Note: the PDK is modified. The flow below ran on IHP SG13G2 with a modified .lib file, in which the cells' delays, pin capacitances and power were randomly rescaled. The results are therefore not those of the original IHP SG13G2. The other PDK files (.lef, .gds, wire RC) are unchanged.

## src/rtl/imem_loader_pkg.sv

```systemverilog
// Shared loader/IMEM definitions: FSM state encodings, default IMEM geometry.
package imem_loader_pkg;
  localparam int IMEM_ADDR_W = 8;
  localparam int IMEM_DEPTH  = 256;

  typedef enum logic [2:0] {
    ST_IDLE   = 3'd0,
    ST_LEN_LO = 3'd1,
    ST_LEN_HI = 3'd2,
    ST_DATA   = 3'd3,
    ST_DRAIN  = 3'd4,
    ST_DONE   = 3'd5,
    ST_CSUM   = 3'd6
  } ld_state_t;
endpackage

```

## src/rtl/imem_loader_if.sv

```systemverilog
// Loader bus: host byte stream in, IMEM write port and status out.
// master = host/byte source side, slave = loader side.
interface imem_loader_if #(parameter int ADDR_W = imem_loader_pkg::IMEM_ADDR_W);
  logic              start;
  logic              s_valid;
  logic [7:0]        s_data;
  logic              s_ready;
  logic              im_we;
  logic [ADDR_W-1:0] im_addr;
  logic [31:0]       im_wdata;
  logic              cpu_hold;
  logic              busy;
  logic              done;
  logic              err;

  modport master (output start, s_valid, s_data,
                  input  s_ready, im_we, im_addr, im_wdata, cpu_hold, busy, done, err);
  modport slave  (input  start, s_valid, s_data,
                  output s_ready, im_we, im_addr, im_wdata, cpu_hold, busy, done, err);
endinterface

```

## src/rtl/imem_loader_word_packer.sv

```systemverilog
// word_packer: collects 4 stream bytes little-endian into a 32-bit word.
// o_word_valid/o_word are combinational on the 4th byte so the caller can
// register the write in the same edge that accepts the byte.
module word_packer (
  input  logic        clk,
  input  logic        rst,
  input  logic        i_clr,
  input  logic        i_en,
  input  logic [7:0]  i_data,
  output logic        o_word_valid,
  output logic [31:0] o_word
);
  logic [1:0]  r_cnt;
  logic [31:0] r_sr;

  // Newest byte enters at the top, so the first byte ends in [7:0].
  assign o_word       = {i_data, r_sr[31:8]};
  assign o_word_valid = i_en && (r_cnt == 2'd3);

  // Byte counter and shift register; a new load discards any partial word.
  always_ff @(posedge clk) begin
    if (!rst || i_clr) begin
      r_cnt <= 2'd0;
      r_sr  <= 32'd0;
    end else if (i_en) begin
      r_cnt <= r_cnt + 2'd1;
      r_sr  <= o_word;
    end
  end
endmodule

```

## src/rtl/imem_loader.sv

```systemverilog
// imem_loader: boot-time byte-stream loader into instruction memory.
// Holds the CPU in reset until a clean load finishes.
// Optional: IMEM_LOADER_CHECKSUM_EN adds a trailing XOR checksum byte.
module imem_loader
  import imem_loader_pkg::*;
#(
  parameter int ADDR_W = IMEM_ADDR_W,
  parameter int DEPTH  = IMEM_DEPTH
) (
  input logic          clk,
  input logic          rst,
  imem_loader_if.slave bus
);
  localparam logic [16:0]       LP_DEPTH = 17'(DEPTH);
  localparam logic [ADDR_W:0]   LP_WLAST = (ADDR_W+1)'(DEPTH - 1);
  localparam logic [ADDR_W-1:0] LP_ALAST = ADDR_W'(DEPTH - 1);

  ld_state_t         r_state;
  logic              r_s_ready, r_im_we, r_cpu_hold, r_done, r_err;
  logic [ADDR_W-1:0] r_im_addr;
  logic [31:0]       r_im_wdata;
  logic [7:0]        r_len_lo;
  logic [15:0]       r_remain;   // words still expected in the stream
  logic [ADDR_W:0]   r_written;  // words actually written this load

  logic        w_accept, w_start, w_pack_en, w_word_valid, w_last;
  logic [31:0] w_word;
  logic [15:0] w_len;

  assign w_accept  = bus.s_valid && r_s_ready;
  assign w_start   = bus.start && (r_state == ST_IDLE || r_state == ST_DONE);
  assign w_pack_en = w_accept && (r_state == ST_DATA || r_state == ST_DRAIN);
  assign w_len     = {bus.s_data, r_len_lo};
  // Last byte of the length+data body: empty program, or final word's 4th byte.
  assign w_last    = (w_accept && r_state == ST_LEN_HI && w_len == 16'd0) ||
                     (w_word_valid && r_remain == 16'd1);

  word_packer u_pack (
    .clk          (clk),
    .rst          (rst),
    .i_clr        (w_start),
    .i_en         (w_pack_en),
    .i_data       (bus.s_data),
    .o_word_valid (w_word_valid),
    .o_word       (w_word)
  );

`ifdef IMEM_LOADER_CHECKSUM_EN
  logic [7:0] r_xor;
  logic       w_csum_bad;
  assign w_csum_bad = bus.s_data != r_xor;

  // Running XOR over every data byte, drained ones included.
  always_ff @(posedge clk) begin
    if (!rst || w_start) r_xor <= 8'd0;
    else if (w_pack_en)  r_xor <= r_xor ^ bus.s_data;
  end
`endif

  // Loader FSM with registered handshake, write-port and status outputs.
  always_ff @(posedge clk) begin
    if (!rst) begin
      r_state    <= ST_IDLE;
      r_s_ready  <= 1'b0;
      r_im_we    <= 1'b0;
      r_im_addr  <= '0;
      r_im_wdata <= 32'd0;
      r_cpu_hold <= 1'b1;
      r_done     <= 1'b0;
      r_err      <= 1'b0;
      r_len_lo   <= 8'd0;
      r_remain   <= 16'd0;
      r_written  <= '0;
    end else begin
      r_im_we <= 1'b0;
      // Address advances after the pulse; it saturates rather than wrapping.
      if (r_im_we && r_im_addr != LP_ALAST) r_im_addr <= r_im_addr + ADDR_W'(1);

      case (r_state)
        ST_LEN_LO: if (w_accept) begin
          r_len_lo <= bus.s_data;
          r_state  <= ST_LEN_HI;
        end
        ST_LEN_HI: if (w_accept) begin
          r_remain <= w_len;
          r_state  <= ST_DATA;
          if ({1'b0, w_len} > LP_DEPTH) r_err <= 1'b1;
        end
        ST_DATA: if (w_word_valid) begin
          r_im_we    <= 1'b1;
          r_im_wdata <= w_word;
          r_remain   <= r_remain - 16'd1;
          r_written  <= r_written + (ADDR_W+1)'(1);
          if (r_written == LP_WLAST) r_state <= ST_DRAIN;
        end
        ST_DRAIN: if (w_word_valid) r_remain <= r_remain - 16'd1;
`ifdef IMEM_LOADER_CHECKSUM_EN
        ST_CSUM: if (w_accept) begin
          r_state    <= ST_DONE;
          r_s_ready  <= 1'b0;
          r_done     <= 1'b1;
          r_err      <= r_err | w_csum_bad;
          r_cpu_hold <= r_err | w_csum_bad;
        end
`endif
        default: ;
      endcase

      if (w_last) begin
`ifdef IMEM_LOADER_CHECKSUM_EN
        r_state    <= ST_CSUM;
`else
        r_state    <= ST_DONE;
        r_s_ready  <= 1'b0;
        r_done     <= 1'b1;
        r_cpu_hold <= r_err;
`endif
      end

      if (w_start) begin
        r_state    <= ST_LEN_LO;
        r_s_ready  <= 1'b1;
        r_cpu_hold <= 1'b1;
        r_done     <= 1'b0;
        r_err      <= 1'b0;
        r_im_addr  <= '0;
        r_written  <= '0;
      end
    end
  end

  assign bus.s_ready  = r_s_ready;
  assign bus.im_we    = r_im_we;
  assign bus.im_addr  = r_im_addr;
  assign bus.im_wdata = r_im_wdata;
  assign bus.cpu_hold = r_cpu_hold;
  assign bus.done     = r_done;
  assign bus.err      = r_err;
  assign bus.busy     = !(r_state == ST_IDLE || r_state == ST_DONE);
endmodule

```

## src/flat_wrapper.sv

```systemverilog
// flat-port wrapper written by rule: the top's interface ports become plain ports
module imem_loader_flat import imem_loader_pkg::*;
#(
  parameter int ADDR_W = IMEM_ADDR_W,
  parameter int DEPTH  = IMEM_DEPTH
)
  (clk, rst, bus_start, bus_s_valid, bus_s_data, bus_s_ready, bus_im_we, bus_im_addr, bus_im_wdata, bus_cpu_hold, bus_busy, bus_done, bus_err);
  imem_loader_if #(.ADDR_W(ADDR_W)) bus_i ();
  input logic clk;
  input logic rst;
  input wire logic [$bits(bus_i.start)-1:0] bus_start;
  input wire logic [$bits(bus_i.s_valid)-1:0] bus_s_valid;
  input wire logic [$bits(bus_i.s_data)-1:0] bus_s_data;
  output wire logic [$bits(bus_i.s_ready)-1:0] bus_s_ready;
  output wire logic [$bits(bus_i.im_we)-1:0] bus_im_we;
  output wire logic [$bits(bus_i.im_addr)-1:0] bus_im_addr;
  output wire logic [$bits(bus_i.im_wdata)-1:0] bus_im_wdata;
  output wire logic [$bits(bus_i.cpu_hold)-1:0] bus_cpu_hold;
  output wire logic [$bits(bus_i.busy)-1:0] bus_busy;
  output wire logic [$bits(bus_i.done)-1:0] bus_done;
  output wire logic [$bits(bus_i.err)-1:0] bus_err;
  assign bus_i.start = bus_start;
  assign bus_i.s_valid = bus_s_valid;
  assign bus_i.s_data = bus_s_data;
  assign bus_s_ready = bus_i.s_ready;
  assign bus_im_we = bus_i.im_we;
  assign bus_im_addr = bus_i.im_addr;
  assign bus_im_wdata = bus_i.im_wdata;
  assign bus_cpu_hold = bus_i.cpu_hold;
  assign bus_busy = bus_i.busy;
  assign bus_done = bus_i.done;
  assign bus_err = bus_i.err;
  imem_loader #(.ADDR_W(ADDR_W), .DEPTH(DEPTH)) u_core (.clk(clk), .rst(rst), .bus(bus_i));
endmodule
```

## config.mk

```make
export PLATFORM = ihp-sg13g2
export DESIGN_NAME = imem_loader_flat
export DESIGN_NICKNAME = d
export VERILOG_FILES = /design/src/rtl/imem_loader_pkg.sv /design/src/rtl/imem_loader_if.sv /design/src/rtl/imem_loader_word_packer.sv /design/src/rtl/imem_loader.sv /design/src/flat_wrapper.sv
export SDC_FILE = /design/constraint.sdc
export NUM_CORES = 1
export LEC_CHECK = 0
export BUFFER_PORTS_ARGS = -buffer_cell sg13g2_buf_2
export CORE_AREA = 17 17 147 150
export DETAILED_ROUTE_END_ITERATION = 8
export DIE_AREA = 0 0 164 167
export LIB_FILES = /design/modified/sg13g2_stdcell_typ_1p20V_25C.lib
export MAX_ROUTING_LAYER = Metal4
export PLACE_DENSITY_LB_ADDON = 0.05
export SETUP_SLACK_MARGIN = 0.05
export SLEW_MARGIN = 20
export SYNTH_ARGS = -nofsm -noshare
export SYNTH_HDL_FRONTEND = slang
export SYNTH_SLANG_ARGS = --single-unit
```

## constraint.sdc

```tcl
create_clock -name clk -period 1.8 [get_ports clk]
set_clock_uncertainty 0.15 [all_clocks]
set_input_delay 0.09 -clock clk [delete_from_list [all_inputs] [get_ports clk]]
set_output_delay 0.09 -clock clk [all_outputs]
set_load 0.02 [all_outputs]
```

## ihp-sg13g2_excerpts/config.mk

```make
# From ihp-sg13g2/config.mk (excerpt)
# A value set with ?= is a default, which the design's own settings replace.
export DONT_USE_CELLS += \
sg13g2_lgcp_1 \
sg13g2_sighold \
sg13g2_slgcp_1 \
sg13g2_dfrbp_2
export MIN_ROUTING_LAYER    ?= Metal2
export MAX_ROUTING_LAYER    ?= Metal5
```

## ihp-sg13g2_excerpts/tech.lef

```lef
# From ihp-sg13g2/lef/sg13g2_tech.lef (excerpt)
LAYER Metal1
  TYPE ROUTING ;
  DIRECTION HORIZONTAL ;
  PITCH 0.42 ;
  WIDTH 0.16 ;
END Metal1
LAYER Metal2
  TYPE ROUTING ;
  DIRECTION VERTICAL ;
  PITCH 0.48 ;
  WIDTH 0.20 ;
END Metal2
LAYER Metal3
  TYPE ROUTING ;
  DIRECTION HORIZONTAL ;
  PITCH 0.42 ;
  WIDTH 0.20 ;
END Metal3
LAYER Metal4
  TYPE ROUTING ;
  DIRECTION VERTICAL ;
  PITCH 0.48 ;
  WIDTH 0.20 ;
END Metal4
LAYER Metal5
  TYPE ROUTING ;
  DIRECTION HORIZONTAL ;
  PITCH 0.42 ;
  WIDTH 0.20 ;
END Metal5
# From ihp-sg13g2/lef/sg13g2_stdcell.lef (excerpt)
SITE CoreSite
  CLASS CORE ;
  SIZE 0.48 BY 3.78 ;
END CoreSite
```

## ihp-sg13g2_excerpts/setRC.tcl

```tcl
# From ihp-sg13g2/setRC.tcl (excerpt)
# kohm/um and pF/um, for estimates until the routed wires are extracted.
set_layer_rc -layer Metal2 -resistance 2.53519E-03 -capacitance 1.69121E-04
set_layer_rc -layer Metal3 -resistance 1.54329E-03 -capacitance 1.82832E-04
set_layer_rc -layer Metal4 -resistance 6.31424E-04 -capacitance 1.66454E-04
set_layer_rc -layer Metal5 -resistance 6.84051E-04 -capacitance 8.57431E-05
set_wire_rc -signal -resistance 2.07259E-03 -capacitance 1.73072E-04
set_wire_rc -clock -resistance 2.48603E-03 -capacitance 1.44812E-04
```

## ihp-sg13g2_excerpts/modified/cells.lib

```liberty
/* Modified .lib (not the original IHP SG13G2 values) */
/* An excerpt, not the whole library; the values are the modified ones that the flow read. Cells:
   for some kinds of gate, the type with the most instances after synthesis of the first run. Some
   cells of the worst setup path after layout of the first run are included. Some of that path's
   arcs have their delay table, with only the index points near the path's slews and loads. Where
   several tables fit an arc's edges, the slowest sets its delay; tables that set no delay on this
   path are left out. The other tables are samples, cut to their first index points. Everything else
   is left out. */
/* /design/modified/sg13g2_stdcell_typ_1p20V_25C.lib (modified) */
library (sg13g2_stdcell_typ_1p20V_25C) {
  delay_model : table_lookup;
  capacitive_load_unit (1,pf);
  leakage_power_unit : "1pW";
  time_unit : "1ns";
  voltage_unit : "1V";
  input_threshold_pct_fall : 50;
  input_threshold_pct_rise : 50;
  nom_voltage : 1.2;
  output_threshold_pct_fall : 50;
  output_threshold_pct_rise : 50;
  slew_lower_threshold_pct_fall : 20;
  slew_lower_threshold_pct_rise : 20;
  slew_upper_threshold_pct_fall : 80;
  slew_upper_threshold_pct_rise : 80;
  power_lut_template (POWER_7x7ds1) {
    variable_1 : input_transition_time;
    variable_2 : total_output_net_capacitance;
  }
  lu_table_template (TIMING_DELAY_7x7ds1) {
    variable_1 : input_net_transition;
    variable_2 : total_output_net_capacitance;
  }
  power_lut_template (passive_POWER_7x1ds1) {
    variable_1 : input_transition_time;
  }
  cell (sg13g2_a21oi_1) {
    area : 9.072;
    cell_leakage_power : 172.86;
    pin (Y) {
      direction : "output";
      function : "!((A1*A2)+B1)";
      timing () {
        related_pin : "A1";
        timing_sense : negative_unate;
        timing_type : combinational;
        cell_rise (TIMING_DELAY_7x7ds1) {
          index_1 ("0.0186, 0.0966");
          index_2 ("0.001, 0.0234");
          values ( \
            "0.0525394, 0.200147", \
            "0.0813655, 0.236501" \
          );
        }
      }
      internal_power () {
        related_pin : "B1";
        rise_power (POWER_7x7ds1) {
          index_1 ("0.0186, 0.0966");
          index_2 ("0.001, 0.0234, 0.039");
          values ( \
            "0.00235911, 0.00282981, 0.00278639", \
            "0.00229658, 0.00256801, 0.00261854" \
          );
        }
      }
    }
    pin (A1) {
      direction : "input";
      capacitance : 0.00385782;
    }
    pin (A2) {
      direction : "input";
      capacitance : 0.00390335;
    }
    pin (B1) {
      direction : "input";
      capacitance : 0.00368421;
    }
  }
  cell (sg13g2_and2_1) {
    area : 9.072;
    cell_leakage_power : 331.64;
    pin (X) {
      direction : "output";
      function : "(A*B)";
      timing () {
        related_pin : "A";
        timing_sense : positive_unate;
        timing_type : combinational;
        cell_rise (TIMING_DELAY_7x7ds1) {
          index_1 ("0.0186, 0.0966");
          index_2 ("0.001, 0.0234");
          values ( \
            "0.0682864, 0.139134", \
            "0.101442, 0.173292" \
          );
        }
      }
    }
    pin (A) {
      direction : "input";
      capacitance : 0.00302565;
    }
    pin (B) {
      direction : "input";
      capacitance : 0.00301798;
    }
  }
  cell (sg13g2_buf_1) {
    area : 7.2576;
    cell_leakage_power : 324.332;
    pin (X) {
      direction : "output";
      function : "A";
      timing () {
        related_pin : "A";
        timing_sense : positive_unate;
        timing_type : combinational;
        cell_fall (TIMING_DELAY_7x7ds1) {
          index_1 ("0.0966, 0.174, 0.3294");
          index_2 ("0.001, 0.0234");
          values ( \
            "0.0752235, 0.12508", \
            "0.0927705, 0.143848", \
            "0.116798, 0.171238" \
          );
        }
      }
    }
    pin (A) {
      direction : "input";
      capacitance : 0.00237656;
    }
  }
  cell (sg13g2_dfrbpq_1) {
    area : 48.9888;
    cell_leakage_power : 821.931;
    pin (Q) {
      direction : "output";
      function : "IQ";
      timing () {
        related_pin : "CLK";
        timing_sense : non_unate;
        timing_type : rising_edge;
        cell_fall (TIMING_DELAY_7x7ds1) {
          index_1 ("0.0186, 0.0966");
          index_2 ("0.001, 0.0234, 0.039");
          values ( \
            "0.189771, 0.257215, 0.299789", \
            "0.23603, 0.303629, 0.346372" \
          );
        }
      }
    }
    pin (CLK) {
      direction : "input";
      capacitance : 0.00332362;
      internal_power () {
        rise_power (passive_POWER_7x1ds1) {
          index_1 ("0.0186, 0.0966, 0.174");
          values ( \
            "0.0156865, 0.0151379, 0.0151754" \
          );
        }
      }
    }
    pin (D) {
      direction : "input";
      capacitance : 0.00170354;
    }
    pin (RESET_B) {
      direction : "input";
      capacitance : 0.00610399;
    }
    ff (IQ,IQN) {
      clear : "RESET_B'";
      clocked_on : "CLK";
      next_state : "D";
    }
  }
  cell (sg13g2_inv_1) {
    area : 5.4432;
    cell_leakage_power : 146.797;
    pin (Y) {
      direction : "output";
      function : "!(A)";
      timing () {
        related_pin : "A";
        timing_sense : negative_unate;
        timing_type : combinational;
        cell_rise (TIMING_DELAY_7x7ds1) {
          index_1 ("0.0186, 0.0966, 0.174");
          index_2 ("0.001, 0.0234, 0.039");
          values ( \
            "0.0246776, 0.101876, 0.153764", \
            "0.0478001, 0.152855, 0.20681", \
            "0.0593512, 0.193236, 0.253484" \
          );
        }
      }
    }
    pin (A) {
      direction : "input";
      capacitance : 0.00387106;
    }
  }
  cell (sg13g2_mux2_1) {
    area : 18.144;
    cell_leakage_power : 642.945;
    pin (X) {
      direction : "output";
      function : "(!S*A0)+(S*A1)";
      timing () {
        related_pin : "S";
        timing_sense : negative_unate;
        timing_type : combinational;
        when : "(A0 * !A1)";
        cell_rise (TIMING_DELAY_7x7ds1) {
          index_1 ("0.0186, 0.0966, 0.174");
          index_2 ("0.001, 0.0234, 0.039");
          values ( \
            "0.135208, 0.216221, 0.26733", \
            "0.17417, 0.255305, 0.30643", \
            "0.1984, 0.279505, 0.330538" \
          );
        }
      }
    }
    pin (A0) {
      direction : "input";
      capacitance : 0.00380935;
    }
    pin (A1) {
      direction : "input";
      capacitance : 0.00395192;
    }
    pin (S) {
      direction : "input";
      capacitance : 0.00691892;
    }
  }
  cell (sg13g2_nand2_1) {
    area : 7.2576;
    cell_leakage_power : 121.868;
    pin (Y) {
      direction : "output";
      function : "!(A*B)";
      internal_power () {
        related_pin : "B";
        rise_power (POWER_7x7ds1) {
          index_1 ("0.0186, 0.0966, 0.174");
          index_2 ("0.001, 0.0234, 0.039");
          values ( \
            "0.00324167, 0.00348686, 0.00344584", \
            "0.00298816, 0.00326064, 0.00326927", \
            "0.00318149, 0.00315815, 0.00321982" \
          );
        }
      }
    }
    pin (A) {
      direction : "input";
      capacitance : 0.00383829;
    }
    pin (B) {
      direction : "input";
      capacitance : 0.0039609;
    }
  }
  cell (sg13g2_nand4_1) {
    area : 10.8864;
    pin (Y) {
      direction : "output";
      function : "!(A*B*C*D)";
      timing () {
        related_pin : "D";
        timing_sense : negative_unate;
        timing_type : combinational;
        cell_fall (TIMING_DELAY_7x7ds1) {
          index_1 ("0.174, 0.3294, 0.6408");
          index_2 ("0.001, 0.0234");
          values ( \
            "0.15686, 0.388661", \
            "0.189088, 0.438979", \
            "0.232666, 0.523747" \
          );
        }
      }
    }
    pin (A) {
      direction : "input";
      capacitance : 0.00381847;
    }
    pin (B) {
      direction : "input";
      capacitance : 0.00400375;
    }
    pin (C) {
      direction : "input";
      capacitance : 0.00402866;
    }
    pin (D) {
      direction : "input";
      capacitance : 0.00398912;
    }
  }
  cell (sg13g2_nor2_1) {
    area : 7.2576;
    cell_leakage_power : 128.531;
    pin (Y) {
      direction : "output";
      function : "!(A+B)";
    }
    pin (A) {
      direction : "input";
      capacitance : 0.00422655;
    }
    pin (B) {
      direction : "input";
      capacitance : 0.00405749;
    }
  }
  cell (sg13g2_nor4_2) {
    area : 21.7728;
    pin (Y) {
      direction : "output";
      function : "!(A+B+C+D)";
      timing () {
        related_pin : "A";
        timing_sense : negative_unate;
        timing_type : combinational;
        cell_rise (TIMING_DELAY_7x7ds1) {
          index_1 ("0.0966, 0.174");
          index_2 ("0.001, 0.0468");
          values ( \
            "0.157159, 0.473938", \
            "0.176311, 0.496402" \
          );
        }
      }
      timing () {
        related_pin : "C";
        timing_sense : negative_unate;
        timing_type : combinational;
        cell_rise (TIMING_DELAY_7x7ds1) {
          index_1 ("0.0186, 0.0966");
          index_2 ("0.001, 0.0468");
          values ( \
            "0.105213, 0.421482", \
            "0.13244, 0.451523" \
          );
        }
      }
    }
    pin (A) {
      direction : "input";
      capacitance : 0.00800484;
    }
    pin (B) {
      direction : "input";
      capacitance : 0.00794685;
    }
    pin (C) {
      direction : "input";
      capacitance : 0.00788416;
    }
    pin (D) {
      direction : "input";
      capacitance : 0.00769222;
    }
  }
  cell (sg13g2_o21ai_1) {
    area : 9.072;
    cell_leakage_power : 334.33;
    pin (Y) {
      direction : "output";
      function : "!((A1+A2)*B1)";
      timing () {
        related_pin : "A1";
        timing_sense : negative_unate;
        timing_type : combinational;
        cell_rise (TIMING_DELAY_7x7ds1) {
          index_1 ("0.0186, 0.0966");
          index_2 ("0.001, 0.0234, 0.039");
          values ( \
            "0.0888992, 0.297424, 0.440209", \
            "0.126813, 0.340523, 0.483684" \
          );
        }
      }
    }
    pin (A1) {
      direction : "input";
      capacitance : 0.00407958;
    }
    pin (A2) {
      direction : "input";
      capacitance : 0.00404213;
    }
    pin (B1) {
      direction : "input";
      capacitance : 0.00388365;
    }
  }
  cell (sg13g2_or2_1) {
    area : 9.072;
    cell_leakage_power : 296.429;
    pin (X) {
      direction : "output";
      function : "(A+B)";
      timing () {
        related_pin : "A";
        timing_sense : positive_unate;
        timing_type : combinational;
        cell_rise (TIMING_DELAY_7x7ds1) {
          index_1 ("0.0186, 0.0966, 0.174");
          index_2 ("0.001, 0.0234, 0.039");
          values ( \
            "0.064258, 0.139469, 0.188982", \
            "0.106625, 0.182432, 0.232006", \
            "0.133947, 0.210745, 0.260272" \
          );
        }
      }
    }
    pin (A) {
      direction : "input";
      capacitance : 0.00325875;
    }
    pin (B) {
      direction : "input";
      capacitance : 0.0030322;
    }
  }
  cell (sg13g2_tiehi) {
    area : 7.2576;
    cell_leakage_power : 150.972;
    pin (L_HI) {
      direction : "output";
      function : "1";
    }
  }
  cell (sg13g2_xor2_1) {
    area : 14.5152;
    cell_leakage_power : 438.016;
    pin (X) {
      direction : "output";
      function : "(A^B)";
      timing () {
        related_pin : "A";
        timing_sense : non_unate;
        timing_type : combinational;
        cell_rise (TIMING_DELAY_7x7ds1) {
          index_1 ("0.0186, 0.0966, 0.174");
          index_2 ("0.001, 0.0234");
          values ( \
            "0.0499173, 0.162067", \
            "0.0742387, 0.190202", \
            "0.0891225, 0.213886" \
          );
        }
      }
    }
    pin (A) {
      direction : "input";
      capacitance : 0.00821574;
    }
    pin (B) {
      direction : "input";
      capacitance : 0.00734392;
    }
  }
}
```

(results with the modified .lib)
### Use of the excerpt's cells after synthesis of the first run

Instances and area:

| library cell | number | area (µm²) |
|---|---|---|
| dfrbpq_1 | 107 | 5241.8 |
| nand2_1 | 103 | 747.5 |
| a21oi_1 | 89 | 807.4 |
| nor2_1 | 32 | 232.2 |
| o21ai_1 | 25 | 226.8 |
| buf_1 | 21 | 152.4 |
| and2_1 | 18 | 163.3 |
| mux2_1 | 13 | 235.9 |
| nand4_1 | 10 | 108.9 |
| inv_1 | 10 | 54.4 |
| xor2_1 | 9 | 130.6 |
| nor4_2 | 4 | 87.1 |
| or2_1 | 4 | 36.3 |
| tiehi | 1 | 7.3 |
| other types (23) | 136 | 1585.5 |
| all cells | 582 | 9817.4 |

### Slew, load and delay along the final worst setup path of the first run

Extracted parasitics: loads include the wires, and delays are computed at the effective capacitance, not at the whole load.

| launch | value |
|---|---|
| path type | reg2reg |
| clock arrival at the launching flip-flop | 0.2935 ns |

Arc by arc:

| library cell | arc | edges | wire delay to the input (ns) | input transition (ns) | fanout | load capacitance (pF) | cell delay (ns) | output arrival (ns) |
|---|---|---|---|---|---|---|---|---|
| dfrbpq_1 | CLK to Q | rise to fall | 0.0000 | 0.0321 | 5 | 0.0308 | 0.2852 | 0.5787 |
| nor4_2 | A to Y | fall to rise | 0.0005 | 0.1228 | 2 | 0.0174 | 0.2773 | 0.8565 |
| nand4_1 | D to Y | rise to fall | 0.0003 | 0.2327 | 1 | 0.0027 | 0.1876 | 1.0444 |
| buf_1 | A to X | fall to fall | 0.0000 | 0.1223 | 2 | 0.0137 | 0.1095 | 1.1539 |
| nor4_2 | C to Y | fall to rise | 0.0001 | 0.0466 | 2 | 0.0128 | 0.1968 | 1.3509 |
| nor2_2 | A to Y | rise to fall | 0.0001 | 0.1919 | 4 | 0.0256 | 0.1476 | 1.4986 |
| mux2_1 | S to X | fall to rise | 0.0002 | 0.0988 | 1 | 0.0024 | 0.1799 | 1.6787 |

| end of the path | value |
|---|---|
| arrival | 1.6787 ns |
| data required time | 1.8036 ns |
| setup slack | 0.1249 ns |

(results with the modified .lib)
==> results of run 1 <==
-- registers in the layout, indices dropped and copies added (netlist names) --
name and flops:
u_core.bus.cpu_hold 1, u_core.bus.done 1, u_core.bus.err 1, u_core.bus.im_addr 8
u_core.bus.im_wdata 32, u_core.bus.im_we 1, u_core.bus.s_ready 1, u_core.r_len_lo 8
u_core.r_remain 16, u_core.r_state 3, u_core.r_written 9, u_core.u_pack.r_cnt 2
u_core.u_pack.r_sr 24
-- per-stage QoR --
step | instances | utilization (%)
finish | 822 | 71.90
global route | 822 | 71.90
CTS | 803 | 70.87
detailed placement | 768 | 67.23
global placement | 768 | 67.23
floorplan | 688 | -
-- metal layers --
layer   global-route usage, %  vias up  share of wire (%)
Metal3                  12.92      121                 41
Metal2                  23.36     2040                 55
Metal5                      -        -                  0
Metal1                      -     2429                  -
Metal4                 0.1293        0                4.7
-- cells in the mapped netlist --
cell and instances:
sg13g2_mux2_2 1, sg13g2_and4_1 5, sg13g2_or2_1 4, sg13g2_nor4_1 6, sg13g2_nor2_1 32, sg13g2_a21o_1 5, sg13g2_o21ai_1 25, sg13g2_buf_4 3
sg13g2_nor2_2 3, sg13g2_nor3_2 3, sg13g2_dfrbpq_1 107, sg13g2_nand3b_1 2, sg13g2_xor2_1 9, sg13g2_a21oi_1 89, sg13g2_and3_1 1, sg13g2_nor4_2 4
sg13g2_dlygate4sd1_1 1, sg13g2_buf_1 21, sg13g2_nand3_1 14, sg13g2_nand2b_2 2, sg13g2_nand2b_1 35, sg13g2_nand4_1 10, sg13g2_and2_1 18, sg13g2_xnor2_1 4
sg13g2_inv_1 10, sg13g2_mux2_1 13, sg13g2_tiehi 1, sg13g2_nand2_1 103, sg13g2_buf_2 15, sg13g2_or4_1 3, sg13g2_nand2_2 2, sg13g2_buf_8 5
sg13g2_nor3_1 12, sg13g2_or2_2 1, sg13g2_or3_1 3, sg13g2_buf_16 2, sg13g2_a22oi_1 8
-- power by group through the flow --
stage	Clock, mW	Combinational (mW)	Sequential (mW)
detailed placement	0	0.226	4.64
global placement	0	0.224	4.64
CTS	1.63	0.245	4.59
floorplan	0	0.170	4.64
finish	1.59	0.264	4.59
global route	1.72	0.285	4.59
-- final cells by class --
type	count	area, um^2
Sequential cell	107	5242
Fill cell	792	4681
Multi-Input combinational cell	417	3963
Timing Repair Buffer	159	1520
Tie cell	107	776.6
Clock buffer	17	391.9
Inverter	10	54.43
Clock inverter	5	27.22
-- worst max-delay path, cell delays in order (launching register included) --
cell and delay [ns]:
sg13g2_dfrbpq_1 0.29, sg13g2_nor4_2 0.28, sg13g2_nand4_1 0.19, sg13g2_buf_1 0.11
sg13g2_nor4_2 0.20, sg13g2_nor2_2 0.15, sg13g2_mux2_1 0.18
-- placed cells by master, fill, tap and decap left out, types with 24 or more instances in the layout --
| cell type | netlist | routed |
|---|---|---|
| sg13g2_buf_2 | 15 | 72 |
| sg13g2_nor2_1 | 32 | 32 |
| sg13g2_a21oi_1 | 89 | 89 |
| sg13g2_nand2b_1 | 35 | 35 |
| sg13g2_o21ai_1 | 25 | 25 |
| sg13g2_buf_8 | 5 | 24 |
| sg13g2_tiehi | 1 | 107 |
| sg13g2_buf_1 | 21 | 67 |
| sg13g2_nand2_1 | 103 | 102 |
| sg13g2_dfrbpq_1 | 107 | 107 |
-- logic make-up after synthesis --
family	count (synthesis)	synth area share [%]
AOI/OAI and AO/OA	127	12.07
xor gates and xnor gates	13	1.922
buffers and inverters	57	6.210
DFF	107	53.39
muxes	14	2.606
other	1	0.07393
and+or+nand+nor	263	23.73
-- worst max path at each step --
| stage | startpoint | end | slack [ns] | depth (start not counted) |
|---|---|---|---|---|
| 2_1_floorplan | u_core.bus.s_ready$_SDFFE_PN0P_ | u_core.r_written[7]$_SDFFE_PP0P_ | 0.14 | 6 |
| 3_3_place_gp | u_core.r_state[0]$_SDFFE_PN0P_ | u_core.r_remain[6]$_SDFFE_PN0P_ | 0.11 | 6 |
| 3_5_place_dp | u_core.r_state[0]$_SDFFE_PN0P_ | u_core.r_remain[6]$_SDFFE_PN0P_ | 0.05 | 6 |
| 4_1_cts | u_core.r_state[1]$_SDFFE_PP0P_ | u_core.r_remain[6]$_SDFFE_PN0P_ | 0.08 | 7 |
| 5_1_grt | u_core.r_state[0]$_SDFFE_PN0P_ | u_core.r_remain[6]$_SDFFE_PN0P_ | -0.05 | 7 |
| 6_report | u_core.r_remain[11]$_SDFFE_PN0P_ | u_core.bus.cpu_hold$_SDFFE_PP1P_ | 0.12 | 6 |
-- what timing repair did --
item | 4_1_cts | 5_1_grt
setup buffers | 3 | 19
hold endpoints to repair | 28 | 0
pin swaps | 2 | 6
setup endpoints to repair | 1 | 43
hold buffers | 10 | 0
gates resized for setup | 0 | 4
==> impl_metrics.sql, run 1 <==
INSERT INTO impl_metrics (metric_group, metric, value, unit) VALUES
('setup_path', 'worst-r2r-setup-slack', '0.12', 'ns'),
('min_path', 'hold_start', 'bus_s_valid', ''),
('status', 'status', 'finished with violations', ''),
('yosys', 'synth_seq_area_share', '53.39', '%'),
('setup_path', 'timing.rr.end', 'u_core.bus.cpu_hold$_SDFFE_PP1P_', ''),
('power', 'clock_power_share', '24.7', '%'),
('status', 'failed_checks', 'max-fanout violations', ''),
('layout', 'finalNetCount', '831', ''),
('floorplan', 'chipHeight', '167', 'um'),
('min_path', 'timing.hold.worst_endpoint', 'u_core.r_state[1]$_SDFFE_PP0P_', ''),
('floorplan', 'core_region_area', '0.01666', 'mm^2'),
('clock_tree', 'max-clock-path-buffers', '2', ''),
('placement', 'placedInstanceArea', '0.01120', 'mm^2'),
('timing', 'timing.final.setup_violations', '0', ''),
('clock_tree', 'clk_root_buffer_cell', 'sg13g2_buf_4', ''),
('placement', 'port_buffers', '57', ''),
('power', 'vdd_ir_drop_max', '7514', 'uV'),
('floorplan', 'effective_utilization_at_floorplan', '58.94', '%'),
('yosys', 'synth_area_leaders', 'sg13g2_dfrbpq_1 (53%), sg13g2_a21oi_1 (8.2%), sg13g2_nand2_1 (7.6%)', ''),
('clock_tree', 'worst_setup_hold_path_clk_slew', '0.03', 'ns'),
('yosys', 'synth_warnings', '1', ''),
('setup_path', 'worst-endpoint-arrival', '1.68', 'ns'),
('floorplan', 'overall_die_area', '0.02739', 'mm^2'),
('timing', 'maxSlewHeadroom', '89.39', '%'),
('drt', 'routed_wirelength', '17.46', 'mm'),
('floorplan', 'io-pin-count', '58', ''),
('global_route', 'grt_first_pass_wirelength', '28.76', 'mm'),
('timing', 'clock.fmax', '597.0', 'MHz'),
('drt', 'vias', '4590', ''),
('timing', 'fin_setup_tns', '0', 'ns'),
('setup_path', 'required', '1.80', 'ns'),
('layout', 'areaGrowthSynthToFinish', '21.97', '%'),
('setup_path', 'worst-setup-path-type', 'flip-flop to flip-flop', ''),
('global_route', 'grt_pass1_vias', '4633', ''),
('setup_path', 'end_kind', 'flip-flop', ''),
('timing', 'report.final.slew_viol_count', '0', ''),
('power', 'power_report.internal_total', '5.674', 'mW'),
('global_route', 'gr-usage-all-layers', '12.20', '%'),
('yosys', 'yosys.cell_types.count', '37', ''),
('min_path', 'worst_hold_path_type', 'primary input to flip-flop', ''),
('clock_tree', 'clock_tree.htree_level_count', '4', ''),
('timing', 'number_of_max_fanout_violations_in_the_final_report', '1', ''),
('layout', 'n_antenna_cell', '0', ''),
('drt', 'dr_wl_metal4', '814', 'um'),
('power', 'design_power_total', '6.446', 'mW'),
('drt', 'metal3WireLength', '7.110', 'mm'),
('timing', 'minimum_clock_period_after_layout', '1.675', 'ns'),
('timing', 'holdWs', '0.08834', 'ns'),
('power', 'comb_power_share', '4.1', '%'),
('placement', 'place_hpwl', '13.27', 'mm'),
('setup_path', 'beginning_of_the_worst_register_to_register_path', 'u_core.r_remain[11]$_SDFFE_PN0P_', ''),
('setup_path', 'crit_fanout', '5', ''),
('drt', 'detail_route.wirelength.metal2', '9.536', 'mm'),
('layout', 'fin_area', '0.01198', 'mm^2'),
('floorplan', 'std_cell_rows', '34', ''),
('yosys', 'synth-seq-cells', '107', ''),
('drt', 'vias_per_cell', '5.584', ''),
('drt', 'drt_iter0_markers', '312', ''),
('placement', 'pre_cts_slack', '0.05087', 'ns'),
('power', 'seq_power_share', '71.2', '%'),
('drt', 'drcViolationCount', '0', ''),
('timing', 'timing.final.crit_share', '93.06', '%'),
('drt', 'antenna_left', '0', ''),
('setup_path', 'cp-start-kind', 'flip-flop', ''),
('drt', 'detail_route.first_pass.iterations', '4', ''),
('timing', 'timing.final.hold_violations', '0', ''),
('setup_path', 'rr_worst_depth', '6', ''),
('power', 'powerDensity', '538.3', 'mW/mm^2'),
('timing', 'timing.final.ws_setup', '0.1249', 'ns'),
('power', 'swShare', '11.96', '%'),
('global_route', 'antenna_found_initial', '0', '');
Note: power is estimated with default switching activity, not from simulation.
==> inputs of run 2 (changes only) <==
- PLACE_DENSITY_LB_ADDON: 0.05 -> 0.15
(results with the modified .lib)
==> run 2 against run 1 <==
Against the previous run:
- count of clock-buffer cells in the layout unchanged
- global-route usage about the same
- largest power group unchanged
- utilization down 0.83 points
- wire length down 0.55%
- the run still ends with max-fanout violations unresolved
- final area down 1.2%
- worst hold slack worse by 0.0026 ns
- register-to-register slack worse by 0.03 ns
- sequential power about the same
- largest cell class unchanged
- first-iteration DRC count up 17%
==> impl_metrics.sql, run 2 (synthesized netlist as in run 1, its figures left out) <==
INSERT INTO impl_metrics (metric_group, metric, value, unit) VALUES
('timing', 'setup_repair_after_global_routing_missed_its_margin', 'yes', ''),
('global_route', 'gr-usage-all-layers', '12.17', '%'),
('placement', 'pre_cts_slack', '0.08598', 'ns'),
('timing', 'timing.final.hold_violations', '0', ''),
('clock_tree', 'insertion_delay_of_the_later_clocked_pin_in_the_worst_skew_pair', '0.30', 'ns'),
('clock_tree', 'max-clock-path-buffers', '2', ''),
('drt', 'detail_route.first_pass.iterations', '6', ''),
('drt', 'metal3WireLength', '7.199', 'mm'),
('drt', 'antenna_left', '0', ''),
('timing', 'maxSlewHeadroom', '88.80', '%'),
('clock_tree', 'clock_sinks', '107', ''),
('flow_run', 'max_cap_violations', '0', ''),
('layout', 'mostFrequentLayoutCell', 'sg13g2_tiehi', ''),
('layout', 'flip_flop_count_of_the_largest_register_all_copies_and_words_added', '32', ''),
('floorplan', 'effective_utilization_at_floorplan', '58.94', '%'),
('global_route', 'grt_remaining_overflow', '0', ''),
('floorplan', 'io-pin-count', '58', ''),
('drt', 'drt_iter0_markers', '365', ''),
('setup_path', 'timing.rr.end', 'u_core.r_state[0]$_SDFFE_PN0P_', ''),
('min_path', 'hold_start', 'bus_s_valid', ''),
('timing', 'report.final.slew_viol_count', '0', ''),
('setup_path', 'cp-start-kind', 'flip-flop', ''),
('clock_tree', 'clock_tree.htree_level_count', '4', ''),
('drt', 'routed_wirelength_normalized_by_instance_count', '21.31', 'um'),
('global_route', 'grt_pass1_vias', '4642', ''),
('layout', 'layoutNonFillerInstCount', '815', ''),
('min_path', 'worst_hold_path_type', 'primary input to flip-flop', ''),
('placement', 'placedCellCount', '769', ''),
('min_path', 'hold_depth', '5', ''),
('placement', 'place_hpwl', '13.16', 'mm'),
('status', 'failed_checks', 'max-fanout violations', ''),
('layout', 'n_antenna_cell', '0', ''),
('global_route', 'grt_first_pass_wirelength', '28.70', 'mm'),
('clock_tree', 'worst_setup_hold_path_clk_slew', '0.03', 'ns'),
('floorplan', 'dieWidth', '164', 'um'),
('global_route', 'grt_max_degree', '17', ''),
('setup_path', 'required', '1.79', 'ns'),
('timing', 'timing.final.ws_setup', '0.09476', 'ns'),
('power', 'static-leakage-power', '872.8', 'nW'),
('drt', 'vias_per_cell', '5.544', ''),
('timing', 'worst_pin_slew', '0.2810', 'ns'),
('setup_path', 'worst-endpoint-arrival', '1.70', 'ns'),
('setup_path', 'worst-setup-path-type', 'flip-flop to flip-flop', ''),
('placement', 'place.gp.congestion', '0.6358', ''),
('layout', 'post_route_cells_drive_above_1_share', '13.62', '%'),
('layout', 'layout_common_cells', 'sg13g2_tiehi (107), sg13g2_dfrbpq_1 (104), sg13g2_nand2_1 (102)', ''),
('floorplan', 'core_region_area', '0.01666', 'mm^2'),
('drt', 'detail_route.wirelength.metal2', '9.485', 'mm'),
('drt', 'routed_wirelength', '17.37', 'mm'),
('floorplan', 'std_cell_rows', '34', ''),
('power', 'powerDensity', '543.9', 'mW/mm^2'),
('timing', 'holdWs', '0.08577', 'ns'),
('drt', 'vias', '4518', ''),
('placement', 'port_buffers', '57', ''),
('layout', 'finalNetCount', '824', ''),
('setup_path', 'rr_worst_depth', '6', ''),
('clock_tree', 'cts-buffers-inserted', '17', ''),
('drt', 'drcViolationCount', '0', ''),
('setup_path', 'crit_fanout', '5', ''),
('clock_tree', 'tritoncts', 'built', ''),
('timing', 'timing.final.crit_share', '94.74', '%'),
('min_path', 'timing.hold.worst_endpoint', 'u_core.bus.im_we$_SDFF_PN0_', ''),
('timing', 'number_of_max_fanout_violations_in_the_final_report', '1', ''),
('timing', 'timing.final.setup_violations', '0', ''),
('clock_tree', 'clk_root_buffer_cell', 'sg13g2_buf_4', ''),
('power', 'vdd_ir_drop_max', '6967', 'uV'),
('layout', 'areaGrowthSynthToFinish', '20.57', '%'),
('setup_path', 'worst-r2r-setup-slack', '0.09', 'ns'),
('global_route', 'antenna_found_initial', '0', ''),
('status', 'status', 'finished with violations', ''),
('drt', 'dr_wl_metal4', '682', 'um'),
('timing', 'fin_setup_tns', '0', 'ns'),
('floorplan', 'overall_die_area', '0.02739', 'mm^2'),
('setup_path', 'beginning_of_the_worst_register_to_register_path', 'u_core.r_remain[11]$_SDFFE_PN0P_', ''),
('timing', 'minimum_clock_period_after_layout', '1.705', 'ns'),
('setup_path', 'end_kind', 'flip-flop', ''),
('floorplan', 'chipHeight', '167', 'um'),
('timing', 'clock.fmax', '586.4', 'MHz'),
('floorplan', 'n_tap_cell', '0', '');
-- run 2: stage by stage --
step / area [um^2] / total power [mW] / util [%]
2_1_floorplan: 10590 / 4.807 / -
3_3_place_gp: 11100 / 4.843 / 66.66
3_5_place_dp: 11100 / 4.847 / 66.66
4_1_cts: 11680 / 6.449 / 70.15
5_1_grt: 11840 / 6.570 / 71.07
6_report: 11840 / 6.438 / 71.07
-- run 2: critical path: stages, from the launching register on --
cell	delay [ns]
sg13g2_dfrbpq_1	0.28
sg13g2_nor4_2	0.27
sg13g2_nand4_1	0.28
sg13g2_nor4_2	0.24
sg13g2_buf_1	0.12
sg13g2_o21ai_1	0.11
sg13g2_a21oi_1	0.10
-- run 2: area by class of cell --
class / count / area, um^2
Inverter: 10 / 54.43
Timing Repair Buffer: 152 / 1366
Clock inverter: 5 / 27.22
Clock buffer: 17 / 391.9
Tie cell: 107 / 776.6
Multi-Input combinational cell: 417 / 3974
Sequential cell: 107 / 5247
Fill cell: 777 / 4819
-- run 2: worst max path at each step --
| stage | startpoint | end | slack [ns] | depth (start not counted) |
|---|---|---|---|---|
| floorplan | u_core.bus.s_ready$_SDFFE_PN0P_ | u_core.r_written[7]$_SDFFE_PP0P_ | 0.14 | 6 |
| global placement | u_core.r_remain[7]$_SDFFE_PN0P_ | u_core.bus.cpu_hold$_SDFFE_PP1P_ | 0.12 | 5 |
| detailed placement | u_core.r_remain[7]$_SDFFE_PN0P_ | u_core.r_state[0]$_SDFFE_PN0P_ | 0.09 | 6 |
| CTS | u_core.r_state[0]$_SDFFE_PN0P_ | u_core.u_pack.r_sr[30]$_SDFFE_PP0P_ | 0.06 | 6 |
| global route | u_core.r_remain[11]$_SDFFE_PN0P_ | u_core.r_state[0]$_SDFFE_PN0P_ | 0.003 | 6 |
| finish | u_core.r_remain[11]$_SDFFE_PN0P_ | u_core.r_state[0]$_SDFFE_PN0P_ | 0.09 | 6 |
-- run 2: timing repair --
| action | CTS | global route |
|---|---|---|
| resized for setup | 0 | 10 |
| setup buffers | 0 | 14 |
| endpoints found under the setup margin | 0 | 65 |
| hold endpoints to repair | 29 | 0 |
| hold buffers | 10 | 0 |
-- run 2: per-layer routing --
layer   up-vias  share of wire (%)  GRT usage (%)
Metal3      104                 41          13.18
Metal2     2003                 55          22.94
Metal1     2411                  -              -
Metal4        0                3.9         0.1293
Metal5        -                  0              -
-- run 2: report_power, final --
group | switching, mW | internal [mW]
combinational | 0.140 | 0.0979
sequential | 0.0116 | 4.58
clock | 0.632 | 0.972
==> inputs of run 3 (changes only) <==
- MAX_ROUTING_LAYER: Metal4 -> not set
- SLEW_MARGIN: 20 -> not set
(results with the modified .lib)
==> run 3 against run 2 <==
Against the previous run:
- critical path depth did not move
- wire length rose by 0.22%
- final area barely moved
- critical path type unchanged
- cell count rose by 0.12%
- power barely moved
- the flow still finishes with violations (max-fanout violations)
- critical endpoint is now u_core.r_remain[1]$_SDFFE_PN0P_
- sequential cell count did not move
- largest cell class unchanged
==> impl_metrics.sql, run 3 (synthesized netlist as in run 1, its figures left out) <==
INSERT INTO impl_metrics (metric_group, metric, value, unit) VALUES
('layout', 'layout_common_cells', 'sg13g2_tiehi (107), sg13g2_dfrbpq_1 (104), sg13g2_nand2_1 (102)', ''),
('floorplan', 'effective_utilization_at_floorplan', '58.94', '%'),
('placement', 'place_hpwl', '13.16', 'mm'),
('power', 'design_power_total', '6.434', 'mW'),
('placement', 'place.gp.congestion', '0.5105', ''),
('floorplan', 'dieWidth', '164', 'um'),
('layout', 'areaGrowthSynthToFinish', '20.62', '%'),
('drt', 'routed_wirelength_normalized_by_instance_count', '21.33', 'um'),
('clock_tree', 'clock_tree.htree_level_count', '4', ''),
('floorplan', 'overall_die_area', '0.02739', 'mm^2'),
('timing', 'setup_repair_after_global_routing_missed_its_margin', 'no', ''),
('timing', 'minimum_clock_period_after_layout', '1.665', 'ns'),
('global_route', 'grt_max_degree', '17', ''),
('timing', 'maxSlewHeadroom', '88.78', '%'),
('power', 'powerDensity', '543.3', 'mW/mm^2'),
('timing', 'worst_pin_slew', '0.2814', 'ns'),
('timing', 'fin_setup_tns', '0', 'ns'),
('floorplan', 'std_cell_rows', '34', ''),
('drt', 'vias', '4579', ''),
('power', 'static-leakage-power', '871.8', 'nW'),
('floorplan', 'chipHeight', '167', 'um'),
('clock_tree', 'clock_sinks', '107', ''),
('layout', 'post_route_cells_drive_above_1_share', '13.48', '%'),
('clock_tree', 'cts-buffers-inserted', '17', ''),
('setup_path', 'beginning_of_the_worst_register_to_register_path', 'u_core.r_state[0]$_SDFFE_PN0P_', ''),
('timing', 'clock.fmax', '600.7', 'MHz'),
('setup_path', 'rr_worst_depth', '6', ''),
('setup_path', 'end_kind', 'flip-flop', ''),
('timing', 'timing.final.hold_violations', '0', ''),
('global_route', 'antenna_found_initial', '0', ''),
('global_route', 'grt_remaining_overflow', '0', ''),
('drt', 'antenna_left', '0', ''),
('setup_path', 'worst-endpoint-arrival', '1.64', 'ns'),
('timing', 'timing.final.setup_violations', '0', ''),
('setup_path', 'timing.rr.end', 'u_core.r_remain[1]$_SDFFE_PN0P_', ''),
('min_path', 'worst_hold_path_type', 'primary input to flip-flop', ''),
('clock_tree', 'worst_setup_hold_path_clk_slew', '0.04', 'ns'),
('global_route', 'grt_pass1_vias', '4610', ''),
('drt', 'detail_route.first_pass.iterations', '5', ''),
('setup_path', 'required', '1.77', 'ns'),
('clock_tree', 'clk_root_buffer_cell', 'sg13g2_buf_4', ''),
('setup_path', 'crit_fanout', '5', ''),
('setup_path', 'worst-r2r-setup-slack', '0.14', 'ns'),
('drt', 'drt_iter0_markers', '362', ''),
('drt', 'drcViolationCount', '0', ''),
('power', 'vdd_ir_drop_max', '6929', 'uV'),
('clock_tree', 'insertion_delay_of_the_later_clocked_pin_in_the_worst_skew_pair', '0.30', 'ns'),
('global_route', 'gr-usage-all-layers', '8.814', '%'),
('flow_run', 'max_cap_violations', '0', ''),
('layout', 'final_util', '71.10', '%'),
('status', 'failed_checks', 'max-fanout violations', ''),
('placement', 'port_buffers', '57', ''),
('floorplan', 'n_tap_cell', '0', ''),
('timing', 'number_of_max_fanout_violations_in_the_final_report', '1', ''),
('layout', 'mostFrequentLayoutCell', 'sg13g2_tiehi', ''),
('floorplan', 'io-pin-count', '58', ''),
('global_route', 'grt_first_pass_wirelength', '28.59', 'mm'),
('min_path', 'timing.hold.worst_endpoint', 'u_core.bus.im_we$_SDFF_PN0_', ''),
('status', 'status', 'finished with violations', ''),
('layout', 'finalNetCount', '825', ''),
('drt', 'vias_per_cell', '5.612', ''),
('timing', 'report.final.slew_viol_count', '0', ''),
('clock_tree', 'max-clock-path-buffers', '2', ''),
('min_path', 'hold_start', 'bus_s_valid', ''),
('min_path', 'hold_depth', '5', ''),
('layout', 'n_antenna_cell', '0', ''),
('setup_path', 'worst-setup-path-type', 'flip-flop to flip-flop', ''),
('timing', 'timing.final.crit_share', '92.48', '%'),
('layout', 'flip_flop_count_of_the_largest_register_all_copies_and_words_added', '32', ''),
('drt', 'routed_wirelength', '17.41', 'mm'),
('floorplan', 'core_region_area', '0.01666', 'mm^2'),
('setup_path', 'cp-start-kind', 'flip-flop', ''),
('clock_tree', 'tritoncts', 'built', '');
==> run 3: cell count changes in the layout (fill, tap and decap cells not counted), sizes merged <==
cell  delta
buf      +1
==> run 3: worst max-delay path: stages, from the launching register on <==
cell and delay, ns:
sg13g2_dfrbpq_2 0.28, sg13g2_nand2b_2 0.20, sg13g2_mux2_2 0.25, sg13g2_o21ai_1 0.26, sg13g2_buf_1 0.12, sg13g2_nand3_1 0.13, sg13g2_o21ai_1 0.10
==> run 3: through the flow <==
stage	cell area [um^2]	setup WS [ns]	std cells	hold WS (ns)
finish	11840	0.1353	816	0.08486
global placement	11100	0.1175	769	0.1842
detailed placement	11100	0.08598	769	0.1904
floorplan	10590	0.1355	688	0.07272
CTS	11680	0.06301	801	0.07747
global route	11840	0.02164	816	0.07353
==> run 3: where the power goes <==
part	internal [mW]	switching, mW
registers	4.58	0.0117
logic	0.0981	0.140
clock network	0.972	0.628
total	5.65	0.780
==> run 3: how the worst max path moves through the flow <==
stage / start / to / slack [ns] / cells after the start
global placement: u_core.r_remain[7]$_SDFFE_PN0P_ / u_core.bus.cpu_hold$_SDFFE_PP1P_ / 0.12 / 5
global route: u_core.r_state[2]$_SDFFE_PP0P_ / u_core.r_remain[13]$_SDFFE_PN0P_ / 0.02 / 6
detailed placement: u_core.r_remain[7]$_SDFFE_PN0P_ / u_core.r_state[0]$_SDFFE_PN0P_ / 0.09 / 6
floorplan: u_core.bus.s_ready$_SDFFE_PN0P_ / u_core.r_written[7]$_SDFFE_PP0P_ / 0.14 / 6
CTS: u_core.r_state[0]$_SDFFE_PN0P_ / u_core.u_pack.r_sr[30]$_SDFFE_PP0P_ / 0.06 / 6
finish: u_core.r_state[0]$_SDFFE_PN0P_ / u_core.r_remain[1]$_SDFFE_PN0P_ / 0.14 / 6
==> run 3: area by class of cell <==
class / instances / area, um^2
timing repair buffer: 153 / 1372
tie: 107 / 776.6
clock inverter: 5 / 27.22
clock buffer: 17 / 391.9
inverter: 10 / 54.43
fill: 778 / 4814
sequential: 107 / 5247
multi-input combinational: 417 / 3974
==> run 3: what timing repair did <==
item | in CTS | in global routing
setup buffers | 0 | 15
gates resized for setup | 0 | 9
endpoints found under the hold margin | 29 | 0
endpoints found under the setup margin | 0 | 61
hold buffers | 10 | 0
==> run 3: layer usage <==
layer	routed length, um	up-vias	share of wire (%)	global-route usage, %
Metal4	671	8	3.9	0.1293
Metal2	9534	2035	55	22.90
Metal1	-	2412	-	-
Metal3	7161	124	41	13.19
Metal5	37	-	0.21	0
